**config.mk**
```make
export PLATFORM = asap7
export DESIGN_NAME = wb_sram_arbiter
export DESIGN_NICKNAME = d
export VERILOG_FILES = /design/src/rtl/wb_sram_arbiter.sv
export SDC_FILE = /design/constraint.sdc
export NUM_CORES = 1
export LEC_CHECK = 0
export ABC_AREA = 1
export BUFFER_PORTS_ARGS = -buffer_cell BUFx2_ASAP7_75t_R
export CORE_MARGIN = 2
export CORE_UTILIZATION = 33
export CORNER = WC
export DETAILED_ROUTE_END_ITERATION = 6
export GPL_ROUTABILITY_DRIVEN = 0
export PLACE_DENSITY = 0.83
export SLEW_MARGIN = 20
export SYNTH_ARGS = -nofsm -noshare
export SYNTH_HDL_FRONTEND = slang
export SYNTH_SLANG_ARGS = --single-unit
```
**constraint.sdc**
```tcl
# times in ps, capacitances in fF
create_clock -name clk -period 448 [get_ports clk]
set_input_delay 67.2 -clock clk [delete_from_list [all_inputs] [get_ports clk]]
set_output_delay 67.2 -clock clk [all_outputs]
set_load 2 [all_outputs]
```
**src/rtl/wb_sram_arbiter.sv**
```systemverilog
// wb_sram_arbiter: two-master Wishbone arbiter in front of the 16-bit SRAM
// controller. A master owns the slave for a whole Wishbone cycle. Ownership
// alternates round-robin when both masters request. A watchdog ends a strobe
// that the slave never answers by returning an error to the owning master.
//
// Ports:
//   clk, reset          system clock, synchronous active-high reset
//   m0_* / m1_*         Wishbone master ports (cyc/stb/we/adr/sel/dat in,
//                       dat/ack/err out)
//   s_*                 Wishbone slave port toward the SRAM controller
//   grant_o             one-hot current owner (bit0 = m0), 00 when idle
//   timeout_o           one-cycle pulse when the watchdog fires
module wb_sram_arbiter #(
  parameter int adr_width = 32,
  parameter int timeout   = 255,
  parameter int cnt_width = 8
) (
  input  logic                 clk,
  input  logic                 reset,
  input  logic                 m0_cyc_i,
  input  logic                 m0_stb_i,
  input  logic                 m0_we_i,
  input  logic [adr_width-1:0] m0_adr_i,
  input  logic [3:0]           m0_sel_i,
  input  logic [31:0]          m0_dat_i,
  output logic [31:0]          m0_dat_o,
  output logic                 m0_ack_o,
  output logic                 m0_err_o,
  input  logic                 m1_cyc_i,
  input  logic                 m1_stb_i,
  input  logic                 m1_we_i,
  input  logic [adr_width-1:0] m1_adr_i,
  input  logic [3:0]           m1_sel_i,
  input  logic [31:0]          m1_dat_i,
  output logic [31:0]          m1_dat_o,
  output logic                 m1_ack_o,
  output logic                 m1_err_o,
  output logic                 s_cyc_o,
  output logic                 s_stb_o,
  output logic                 s_we_o,
  output logic [adr_width-1:0] s_adr_o,
  output logic [3:0]           s_sel_o,
  output logic [31:0]          s_dat_o,
  input  logic [31:0]          s_dat_i,
  input  logic                 s_ack_i,
  output logic [1:0]           grant_o,
  output logic                 timeout_o
);

  typedef enum logic [1:0] {IDLE, GNT0, GNT1} state_t;

  state_t               state, state_next;
  logic                 last, last_next;
  logic [cnt_width-1:0] cnt;
  logic                 granted, own_cyc, own_stb, pending, wd_fire;

  // Read data is broadcast; only the acked master samples it.
  assign m0_dat_o = s_dat_i;
  assign m1_dat_o = s_dat_i;

  always_comb begin
    granted = (state != IDLE);
    own_cyc = 1'b0;
    own_stb = 1'b0;
    if (state == GNT0) begin
      own_cyc = m0_cyc_i;
      own_stb = m0_stb_i;
    end else if (state == GNT1) begin
      own_cyc = m1_cyc_i;
      own_stb = m1_stb_i;
    end
    // An ack in the same cycle the count expires wins over the watchdog.
    pending = granted & own_stb & ~s_ack_i;
    wd_fire = (timeout != 0) && (cnt == cnt_width'(timeout)) && pending;
  end

  // Slave-side and master-side outputs
  always_comb begin
    s_cyc_o   = 1'b0;
    s_stb_o   = 1'b0;
    s_we_o    = 1'b0;
    s_adr_o   = '0;
    s_sel_o   = '0;
    s_dat_o   = '0;
    m0_ack_o  = 1'b0;
    m0_err_o  = 1'b0;
    m1_ack_o  = 1'b0;
    m1_err_o  = 1'b0;
    grant_o   = {state == GNT1, state == GNT0};
    timeout_o = wd_fire;
    if (state == GNT0) begin
      s_cyc_o  = m0_cyc_i;
      s_stb_o  = m0_stb_i & ~wd_fire;
      s_we_o   = m0_we_i;
      s_adr_o  = m0_adr_i;
      s_sel_o  = m0_sel_i;
      s_dat_o  = m0_dat_i;
      m0_ack_o = s_ack_i;
      m0_err_o = wd_fire;
    end else if (state == GNT1) begin
      s_cyc_o  = m1_cyc_i;
      s_stb_o  = m1_stb_i & ~wd_fire;
      s_we_o   = m1_we_i;
      s_adr_o  = m1_adr_i;
      s_sel_o  = m1_sel_i;
      s_dat_o  = m1_dat_i;
      m1_ack_o = s_ack_i;
      m1_err_o = wd_fire;
    end
  end

  // Next-state: the release cycle (owner's cyc low) doubles as the mandatory
  // s_cyc_o-low gap, so a waiting master can be handed the slave directly.
  always_comb begin
    state_next = state;
    last_next  = last;
    case (state)
      IDLE: begin
        if (m0_cyc_i && m1_cyc_i) state_next = last ? GNT0 : GNT1;
        else if (m0_cyc_i)        state_next = GNT0;
        else if (m1_cyc_i)        state_next = GNT1;
      end
      GNT0: begin
        if (!m0_cyc_i) begin
          last_next  = 1'b0;
          state_next = m1_cyc_i ? GNT1 : IDLE;
        end
      end
      GNT1: begin
        if (!m1_cyc_i) begin
          last_next  = 1'b1;
          state_next = m0_cyc_i ? GNT0 : IDLE;
        end
      end
      default: state_next = IDLE;
    endcase
  end

  always_ff @(posedge clk) begin
    if (reset) begin
      state <= IDLE;
      last  <= 1'b1;
    end else begin
      state <= state_next;
      last  <= last_next;
    end
  end

  always_ff @(posedge clk) begin
    if (reset || (state_next != state) || s_ack_i || wd_fire) begin
      cnt <= '0;
    end else if (s_stb_o) begin
      cnt <= cnt + 1'b1;
    end
  end

endmodule

```
# Word-level counts from Yosys, hierarchy flattened
# Index checks and enable logic that the tools add are counted.
# W data, S select, Z words.
dict set report totals {
  wordCells 57
  out_inout_bits 142
  reg_bits 11
  in_bits 177
}
dict set report op_classes {
  muxes 32
  add_sub_neg 1
  bitwise_logic 6
  eq_ne 6
  reduce_logical 9
}
# cell count
set op_table {}
lappend op_table {{$mux W32} 4}
lappend op_table {{$mux W1} 17}
lappend op_table {{$mux W2} 7}
lappend op_table {{$add A8 B1 Y8 const B} 1}
lappend op_table {{$eq A8 B8 Y1 const B} 1}
lappend op_table {{$mux W4} 2}
lappend op_table {{$pmux W2 S3} 1}
lappend op_table {{$and A1 B1 Y1} 4}
lappend op_table {{$ne A2 B2 Y1 const B} 2}
lappend op_table {{$reduce_bool A2 Y1} 2}
lappend op_table {{$logic_or A1 B1 Y1} 3}
lappend op_table {{$reduce_and A3 Y1} 1}
lappend op_table {{$eq A2 B1 Y1 const B} 1}
lappend op_table {{$eq A2 B2 Y1 const B} 1}
lappend op_table {{$logic_and A1 B1 Y1} 2}
lappend op_table {{$logic_not A2 Y1} 1}
lappend op_table {{$ne A2 B2 Y1} 1}
lappend op_table {{$not A1 Y1} 2}
lappend op_table {{$pmux W1 S2} 1}

# Logic depth before layout (Yosys ltp)
# Gate-level depths: netlist (run 1).
dict set report depth {
  ltp_word 10
  depth_mapped 10
  mapped_depth_nobuf 8
}

# Worst setup path before layout (run 1)
# No wires, ideal clock.
dict set report synth_timing {
  kind {register to output}
  from {register cnt[0]}
  to {output m0_err_o}
  arrival_ps 336.5
  n_path_buf 1
  stages_incl_launch_ff 9
  slack_ps 44.3
  t_required_ps 380.8
  path_cell_list {DFFHQNx1 > NOR2x2 > NAND2x2 > INVx1 > NAND2x1 > NOR2x1 > AND3x1 > BUFx3 > AND2x2}
}
dict set report synth_between {
  elab_chain_len 3
}
# element line_no
set synth_rtl {}
lappend synth_rtl {{start: declaration} 54} ;# logic [cnt_width-1:0] cnt;
lappend synth_rtl {{start signal: assignment} 153} ;# cnt <= cnt + 1'b1;
lappend synth_rtl {{$eq A8 B8 Y1} 74} ;# wd_fire = (timeout != 0) && (cnt == cnt_width'(timeout)) && pending;
lappend synth_rtl {{$logic_and A1 B1 Y1} 74}
lappend synth_rtl {{via timeout_o} 47} ;# output logic timeout_o
lappend synth_rtl {{$mux W1} 91} ;# if (state == GNT0) begin
lappend synth_rtl {{end: declaration} 28} ;# output logic m0_err_o,
# The timed path passes the listed nets, and every way through them passes these cells.

# Final worst setup path (run 1)
dict set report layout_timing {
  from {register state[0]}
  to {output m1_err_o}
}
dict set report layout_between {
  elab_chain_len 8
  word_cells_on_any_way 10
  classes_between {eq/ne: 2; mux: 4; bitwise: 2; reduce/logical: 2}
}
# element line_no
set layout_rtl {}
lappend layout_rtl {{start: declaration} 52} ;# state_t state, state_next;
lappend layout_rtl {{start signal: assignment} 144} ;# state <= state_next;
lappend layout_rtl {{$eq A2 B2 Y1} {68, 100}}
lappend layout_rtl {{$mux W1} 68} ;# end else if (state == GNT1) begin
lappend layout_rtl {{$mux W1} 65} ;# if (state == GNT0) begin
lappend layout_rtl {{$and A1 B1 Y1 (2 in series)} 73} ;# pending = granted & own_stb & ~s_ack_i;
lappend layout_rtl {{$logic_and A1 B1 Y1} 74}
lappend layout_rtl {{$mux W1} 100} ;# end else if (state == GNT1) begin
lappend layout_rtl {{$mux W1 *} 91}
lappend layout_rtl {{end: declaration} 37} ;# output logic m1_err_o,
# Every way passes the cells marked *; elsewhere a longest branch is shown, timed or not.

==> flow_summary.yaml, run 1 <==
status:
  status: "finished with violations"
  violations: "setup timing"
grt:
  grt_overflow: 0
  grt_pass1_vias: 3066
  grt_max_degree: 38
  grt_pass1_wl_mm: 1.866
  grt_usage_pct: 8.296
floorplanning:
  fp.coreArea_um2: 82.27
  die_h_um: 13.32
  rows: 33
  die_x_um: 13.32
  die_area_um2: 177.3
  start_util_pct: 34.80
  io_pins: 319
clocking:
  numCtsBuffers: 3
  htreeDepth: 1
  clk_pin_slew_worst_paths_ps: 31
  cts-root-buf: "BUFx2"
  clk_latency_ps: 60
  cts_tree: "built"
  cts_max_path_buffers: 2
  cts.sinks: 11
worst_setup_path:
  rr_endpoint: "cnt[1]$_SDFFE_PP0P_"
  r2r_slack_ps: 26
  worstPathArrival_ps: 389
  critical_path.max_fanout: 4
  cp.required_ps: 381
  r2r.worst_path.cells: 10
  critical_path.startpoint_type: "flop"
  path_class: "flop to output port"
  crit_path_end_kind: "output port"
  r2r-start: "state[0]$_SDFF_PP0_"
finish:
  nets: 605
  multi_input_area_um2: 18.33
  final_common_cell: "BUFx2"
  fillers: 421
  drive_gt1_share_pct: 64.40
  syn_to_final_growth_pct: 48.78
  diodes: 0
  final_cell_mix: "BUFx2, AO22x1, NOR2x1"
  seq_area_um2: 3.208
  stdcell_area_um2: 42.60
  stdcell_count: 493
yosys:
  synth.avg_cell_area_um2: 0.1089
  synth.distinct_cells: 24
  synth_warnings: 1
  syn_nets: 440
  syn_inst: 263
  synth-seq-cells: 11
  yosysSeqAreaShare_pct: 11.20
  netlist_area_um2: 28.64
pwr:
  p_int_mw: 0.06881
  power_frac_clock_pct: 13.1
  p_switching_mw: 0.04263
  share_comb_of_total_power_pct: 64.9
  swShare_pct: 38.06
  power_frac_seq_pct: 22.0
  power_density_nw_per_um2: 2629
  power_leakage_nw: 554.6
  vdd_drop_max_mv: 0.6831
flow_run:
  maxCapViolCount: 0
place:
  port_buffers: 222
  postPlaceCellArea_um2: 40.79
  hpwl_mm: 1.168
  dp.cells: 474
sta:
  finalCriticalPeriod_ps: 456.6
  fin_worst_skew_ps: 4.518
  finalHoldViolations: 0
  post-route-period-util_pct: 101.9
  fin_ws_ps: -8.559
  setup_viol_count_final: 25
  drv_slew: 0
  relSlewSlack_pct: 70.49
  worst_slew_pin_slew_ps: 94.44
  rsz0062_at_grt: "yes"
  fmax_mhz: 2190
drt:
  ant_nets: 0
  wl_m3_um: 527
  wl_m2_um: 394
  drt_iter0_markers: 57
  route.m4.wl_um: 183
  routed_wl_mm: 1.324
  firstDrtPassIters: 3
  vias_per_cell: 6.412
  drc: 0
  wl_per_cell_um: 2.686
  vias: 3161
min_path:
  hold_path_class: "primary input to flop"
  hp-start: "reset"
  min_delay_worst_endpoint: "state[0]$_SDFF_PP0_"
  min_path_cells: 2
[area by class of cell]
type,count,area share [%]
multi-input combinational,155,43.02
timing repair buffer,245,42.78
sequential,11,7.529
tap,66,4.517
inverter,12,1.472
clock buffer,4,0.6845
[routing by layer]
metal / vias up / GRT usage (%) / share of wire [%]
M7: - / 0 / 0
M6: 4 / 1.333 / 1.6
M5: 44 / 6.647 / 15
M4: 185 / 4.566 / 14
M3: 297 / 14.75 / 40
M2: 1449 / 14.52 / 30
M1: 1182 / - / -
[cells by family after synthesis]
family / after synthesis / synth area share [%]
xor+xnor: 6 / 3.360
flops: 11 / 11.20
simple gates: 61 / 21.28
buf+inv: 97 / 25.00
compound gates: 88 / 39.15
[state kept, by name, summed over array words and instances (netlist names)]
name,cells
cnt,8
last,1
state,2
[synth_stat cells (all sizes together)]
| master | number | area share [%] |
|---|---|---|
| AO22 | 70 | 32 |
| OR2 | 1 | 0.31 |
| NOR3 | 2 | 1.1 |
| INV | 12 | 2.1 |
| NAND3 | 1 | 1.0 |
| XOR2 | 4 | 2.2 |
| NAND2 | 15 | 5.2 |
| XNOR2 | 2 | 1.1 |
| BUF | 85 | 23 |
| AND2 | 6 | 1.8 |
| DFFHQN | 11 | 11 |
| AOI22 | 1 | 0.51 |
| NOR2 | 34 | 11 |
| AND3 | 2 | 0.61 |
| AO21 | 4 | 1.2 |
| OAI21 | 4 | 1.6 |
| AOI21 | 9 | 3.7 |
[critical path, stage by stage, from the launching register on]
cell and delay [ps]:
DFFHQNx1 106, BUFx3 45, NOR2x2 27, NAND2x2 19, AOI21x1 24, AND3x1 48, AND2x2 36, BUFx6f 25
[power groups by stage]
stage	Sequential [mW]	Combinational (mW)	Clock, mW
global placement	0.0256	0.0705	0
CTS	0.0246	0.0732	0.0149
floorplan	0.0251	0.0498	0
detailed placement	0.0256	0.0711	0
global route	0.0247	0.0767	0.0160
finish	0.0246	0.0726	0.0147
[stage by stage]
stage | utilization (%) | hold slack (ps) | TNS [ps] | worst slack, ps | power, mW
after floorplan | - | 58.52 | 0 | 44.29 | 0.07494
after global placement | 49.58 | 95.93 | 0 | 29.95 | 0.09605
after detailed placement | 49.58 | 97.15 | 0 | 21.32 | 0.09678
after CTS | 51.48 | 28.58 | -16.11 | -8.902 | 0.1128
after global routing | 51.78 | 26.72 | -1114 | -24.45 | 0.1173
final | 51.78 | 29.70 | -46.56 | -8.559 | 0.1120
[worst max path at each step]
stage	slack, ps	cells after the start	to	from
after floorplan	44	8	m0_err_o	cnt[0]$_SDFFE_PP0P_
after global placement	30	8	m1_err_o	cnt[0]$_SDFFE_PP0P_
after detailed placement	21	5	s_adr_o[30]	state[0]$_SDFF_PP0_
after CTS	-9	7	m0_err_o	state[0]$_SDFF_PP0_
after global routing	-24	7	m1_err_o	state[0]$_SDFF_PP0_
final	-9	7	m1_err_o	state[0]$_SDFF_PP0_
[repair_timing]
item                                    CTS  global route
endpoints found under the setup margin   75            72
gates resized for setup                  13             4
setup buffers                            13             2
hold buffers                              0             0
pin swaps                                 4             1
No activity file was read; power rests on OpenSTA's default activity.
==> run 2: changes to the inputs <==
CTS_BUF_LIST = BUFx4_ASAP7_75t_R BUFx8_ASAP7_75t_R BUFx16f_ASAP7_75t_R   (was not set)
==> run 2 against run 1 <==
Against the previous run:
- the run still ends with setup timing unresolved
- global-route usage about the same
- final cell count up 0.41%
- first-iteration DRC count down 16%
- flip-flop and latch count unchanged
- fmax down 1.4%
- hold slack worse by 7.5 ps
- combinational power up 1%
- clock skew down 2.0 ps
- setup slack worse by 6.5 ps
==> flow_summary.yaml, run 2 (same netlist as run 1, synthesis figures left out) <==
finish:
  stdcell_count: 495
  top_register: "cnt"
  largest_reg_flops: 8
  reg_top3: "cnt x8, state x2, last x1"
  stdcell_area_um2: 42.94
  diodes: 0
  nets: 607
  drive_gt1_share_pct: 64.34
  final_common_cell: "BUFx2"
  syn_to_final_growth_pct: 49.95
  final_cell_mix: "BUFx2, AO22x1, NOR2x1"
floorplanning:
  rows: 33
  die_h_um: 13.32
  fp.coreArea_um2: 82.27
  start_util_pct: 34.80
  die_area_um2: 177.3
  die_x_um: 13.32
  io_pins: 319
clocking:
  cts_tree: "built"
  clk_pin_slew_worst_paths_ps: 23
  numCtsBuffers: 3
  cts.sinks: 11
  ctsHoldBuffers: 0
  cts_max_path_buffers: 2
  cts-root-buf: "BUFx4"
  htreeDepth: 1
  clk_latency_ps: 69
sta:
  rsz0062_at_grt: "yes"
  finalCriticalPeriod_ps: 463.1
  tns_ps: -203.8
  fmax_mhz: 2159
  fin_ws_ps: -15.09
  post-route-period-util_pct: 103.4
  worst_slew_pin_slew_ps: 93.81
  setup_viol_count_final: 36
  drv_slew: 0
  fin_worst_skew_ps: 2.485
  finalHoldViolations: 0
  relSlewSlack_pct: 70.68
worst_setup_path:
  crit_path_end_kind: "output port"
  critical_path.startpoint_type: "flop"
  cp.required_ps: 381
  critical_path.max_fanout: 4
  path_class: "flop to output port"
  worstPathArrival_ps: 396
drt:
  vias_per_cell: 6.378
  wl_per_cell_um: 2.669
  drt_iter0_markers: 48
  drc: 0
  ant_nets: 0
  firstDrtPassIters: 3
  vias: 3157
  routed_wl_mm: 1.321
place:
  port_buffers: 222
  postPlaceCellArea_um2: 40.79
  hpwl_mm: 1.168
  dp.cells: 474
grt:
  grt_pass1_vias: 3070
  top_usage_layer: "M3"
  grt_overflow: 0
  m2_usage_pct: 14.58
  grt_use_m3_pct: 14.61
  grt_pass1_wl_mm: 1.862
  grt_usage_pct: 8.277
  grt_max_degree: 38
  use_m4_pct: 4.566
flow_run:
  maxCapViolCount: 0
pwr:
  power_leakage_nw: 563.3
  power_density_nw_per_um2: 2758
  vdd_drop_max_mv: 0.7852
  p_total_mw: 0.1184
status:
  violations: "setup timing"
  status: "finished with violations"
min_path:
  hold_path_class: "primary input to flop"
[run 2: what timing repair did]
item / 4_1_cts / 5_1_grt
setup buffers: 12 / 5
gates resized for setup: 15 / 5
setup endpoints to repair: 76 / 74
pin swaps: 5 / 2
[run 2: critical path, stage by stage (launching register included)]
cell and delay [ps]:
DFFHQNx1 103, BUFx3 45, NOR2x2 27, NAND2x2 19
AOI21x1 24, AND3x1 48, AND2x2 36, BUFx6f 25
[run 2: worst paths after layout]
path              depth (start not counted)             endpoint                start  slack (ps)
setup / recovery                          7             m0_err_o  state[0]$_SDFF_PP0_         -15
hold / removal                            2  state[0]$_SDFF_PP0_                reset          22
setup reg to reg                         10  cnt[4]$_SDFFE_PP0P_  state[0]$_SDFF_PP0_          29
hold reg to reg                           2  cnt[5]$_SDFFE_PP0P_  cnt[5]$_SDFFE_PP0P_         107
[run 2: area by class of cell]
class,instances,area (um^2)
flip-flops and latches,11,3.208
fillers,414,39.34
multi-input cells,155,18.33
repair buffers,247,18.46
inverters,12,0.6124
clock buffers,4,0.4082
well taps,66,1.925
[run 2: metrics by stage]
| step | hold WS, ps | worst slack (ps) | util, % |
|---|---|---|---|
| floorplan | 58.52 | 44.29 | - |
| global placement | 95.93 | 29.95 | 49.58 |
| detailed placement | 97.15 | 21.32 | 49.58 |
| CTS | 21.39 | -14.74 | 51.66 |
| global route | 21.71 | -27.27 | 52.19 |
| finish | 22.18 | -15.09 | 52.19 |
[run 2: where the power goes]
part / leakage [nW] / internal [mW] / total (mW) / switching (mW)
Combinational: 528 / 0.0385 / 0.0733 / 0.0342
Clock: 6.60 / 0.0125 / 0.0204 / 0.00789
Sequential: 28.9 / 0.0238 / 0.0247 / 0.000855
[run 2: metal layers]
layer / up-vias / routed length (um)
M6: 2 / 21
M3: 289 / 524
M2: 1453 / 396
M4: 183 / 182
M5: 44 / 196
M7: - / 0
M1: 1186 / -
==> run 3: changes to the inputs <==
CELL_PAD_IN_SITES_DETAIL_PLACEMENT = 0   (was not set)
CELL_PAD_IN_SITES_GLOBAL_PLACEMENT = 1   (was not set)
CORE_UTILIZATION = 21   (was 33)
PLACE_DENSITY = not set   (was 0.83)
PLACE_DENSITY_LB_ADDON = 0.1   (was not set)
==> run 3 against run 2 <==
Against the previous run:
- the flow still finishes with violations (setup timing)
- clock skew is 1.6 ps higher
- register-to-register slack better by 18 ps
- count of clock-buffer cells in the layout is 1 lower
- setup slack better by 7.8 ps
- die area is 39% higher
- sequential share of layout area hardly changed
- via count is 1.4% lower
- first-iteration DRC count is 15% lower
- critical path type unchanged
- largest power group unchanged
==> flow_summary.yaml, run 3 (same netlist as run 1, synthesis figures left out) <==
grt:
  grt_max_degree: 55
  grt_usage_pct: 6.905
  grt_pass1_wl_mm: 2.040
  grt_overflow: 0
  grt_pass1_vias: 2965
sta:
  fmax_mhz: 2196
  setup_viol_count_final: 46
  fin_ws_ps: -7.284
  finalCriticalPeriod_ps: 455.3
  post-route-period-util_pct: 101.6
  finalHoldViolations: 0
  worst_slew_pin_slew_ps: 93.69
  rsz0062_at_grt: "yes"
  fin_worst_skew_ps: 4.059
  drv_slew: 0
  relSlewSlack_pct: 70.72
clocking:
  clk_latency_ps: 71
  cts-root-buf: "BUFx4"
  cts_max_path_buffers: 2
  htreeDepth: 1
  cts.sinks: 11
  numCtsBuffers: 3
  cts_tree: "built"
  clk_pin_slew_worst_paths_ps: 24
floorplanning:
  io_pins: 319
  die_x_um: 15.68
  die_h_um: 15.68
  fp.coreArea_um2: 131.7
  rows: 42
  die_area_um2: 245.8
  start_util_pct: 21.75
place:
  dp.cells: 492
  postPlaceCellArea_um2: 41.33
  hpwl_mm: 1.312
  port_buffers: 222
finish:
  syn_to_final_growth_pct: 50.87
  stdcell_count: 512
  reg_top3: "cnt x8, state x2, last x1"
  final_common_cell: "BUFx2"
  final_cell_mix: "BUFx2, AO22x1, NOR2x1"
  diodes: 0
  nets: 606
  drive_gt1_share_pct: 64.49
  largest_reg_flops: 8
  top_register: "cnt"
  stdcell_area_um2: 43.20
drt:
  firstDrtPassIters: 2
  routed_wl_mm: 1.498
  drt_iter0_markers: 41
  vias: 3112
  vias_per_cell: 6.078
  drc: 0
  wl_per_cell_um: 2.926
  ant_nets: 0
worst_setup_path:
  critical_path.startpoint_type: "flop"
  cp.required_ps: 381
  critical_path.max_fanout: 53
  worstPathArrival_ps: 388
  r2r.worst_path.cells: 8
  path_class: "flop to output port"
  crit_path_end_kind: "output port"
pwr:
  share_comb_of_total_power_pct: 62.9
  vdd_drop_max_mv: 0.7261
  power_frac_seq_pct: 21.3
  swShare_pct: 37.79
  power_frac_clock_pct: 15.8
  power_density_nw_per_um2: 2687
  p_switching_mw: 0.04386
  power_leakage_nw: 555.5
  p_int_mw: 0.07165
status:
  status: "finished with violations"
  violations: "setup timing"
flow_run:
  maxCapViolCount: 0
min_path:
  min_path_cells: 2
  hold_path_class: "primary input to flop"
-- run 3: routing by layer --
| layer | wire (um) | track usage, % | vias to the layer above |
|---|---|---|---|
| M1 | - | - | 1184 |
| M2 | 461 | 11.91 | 1440 |
| M3 | 533 | 11.32 | 273 |
| M4 | 285 | 5.981 | 186 |
| M5 | 211 | 5.252 | 29 |
| M6 | 6 | 0.4001 | 0 |
| M7 | 0 | 0 | - |
-- run 3: path summary, 6_finish.rpt --
check,from,endpoint,slack (ps)
max,state[0]$_SDFF_PP0_,s_dat_o[9],-7
min reg2reg,last$_SDFFE_PP1P_,last$_SDFFE_PP1P_,110
min,reset,state[0]$_SDFF_PP0_,21
max reg2reg,state[0]$_SDFF_PP0_,cnt[4]$_SDFFE_PP0P_,47
-- run 3: worst max-delay path, stage by stage, from the launching register on --
cell	delay, ps
DFFHQNx1	101
BUFx3	44
NOR2x2	26
BUFx6f	53
AO22x1	48
BUFx2	34
-- run 3: area by class of cell --
type	instances	area, um^2
clock buffers	3	0.3062
clock inverters	1	0.05832
fillers	717	88.46
flip-flops and latches	11	3.222
inverters	12	0.6124
well taps	84	2.449
multi-input cells	155	18.28
repair buffers	246	18.27
-- run 3: timing repair --
item / CTS / global route
gates resized for setup: 14 / 2
pin swaps: 6 / 0
setup endpoints to repair: 74 / 73
hold endpoints to repair: 0 / 0
gates cloned: 0 / 0
hold buffers: 0 / 0
setup buffers: 13 / 3
-- run 3: power by group through the flow --
stage	logic (mW)	clock network [mW]	registers (mW)
floorplan	0.0498	0	0.0251
global placement	0.0724	0	0.0258
detailed placement	0.0719	0	0.0258
CTS	0.0741	0.0193	0.0247
global route	0.0772	0.0201	0.0247
finish	0.0730	0.0183	0.0247
-- run 3: metrics by stage --
stage / setup slack, ps / util (%) / hold WS [ps] / power, mW / setup TNS [ps]
finish: -7.284 / 32.81 / 21.39 / 0.1161 / -188.3
CTS: -16.66 / 32.62 / 20.34 / 0.1180 / -345.5
global placement: 9.795 / 31.40 / 98.34 / 0.09825 / 0
floorplan: 44.29 / - / 58.52 / 0.07494 / 0
global route: -21.43 / 32.81 / 21.92 / 0.1220 / -1002
detailed placement: 5.037 / 31.40 / 97.35 / 0.09770 / 0
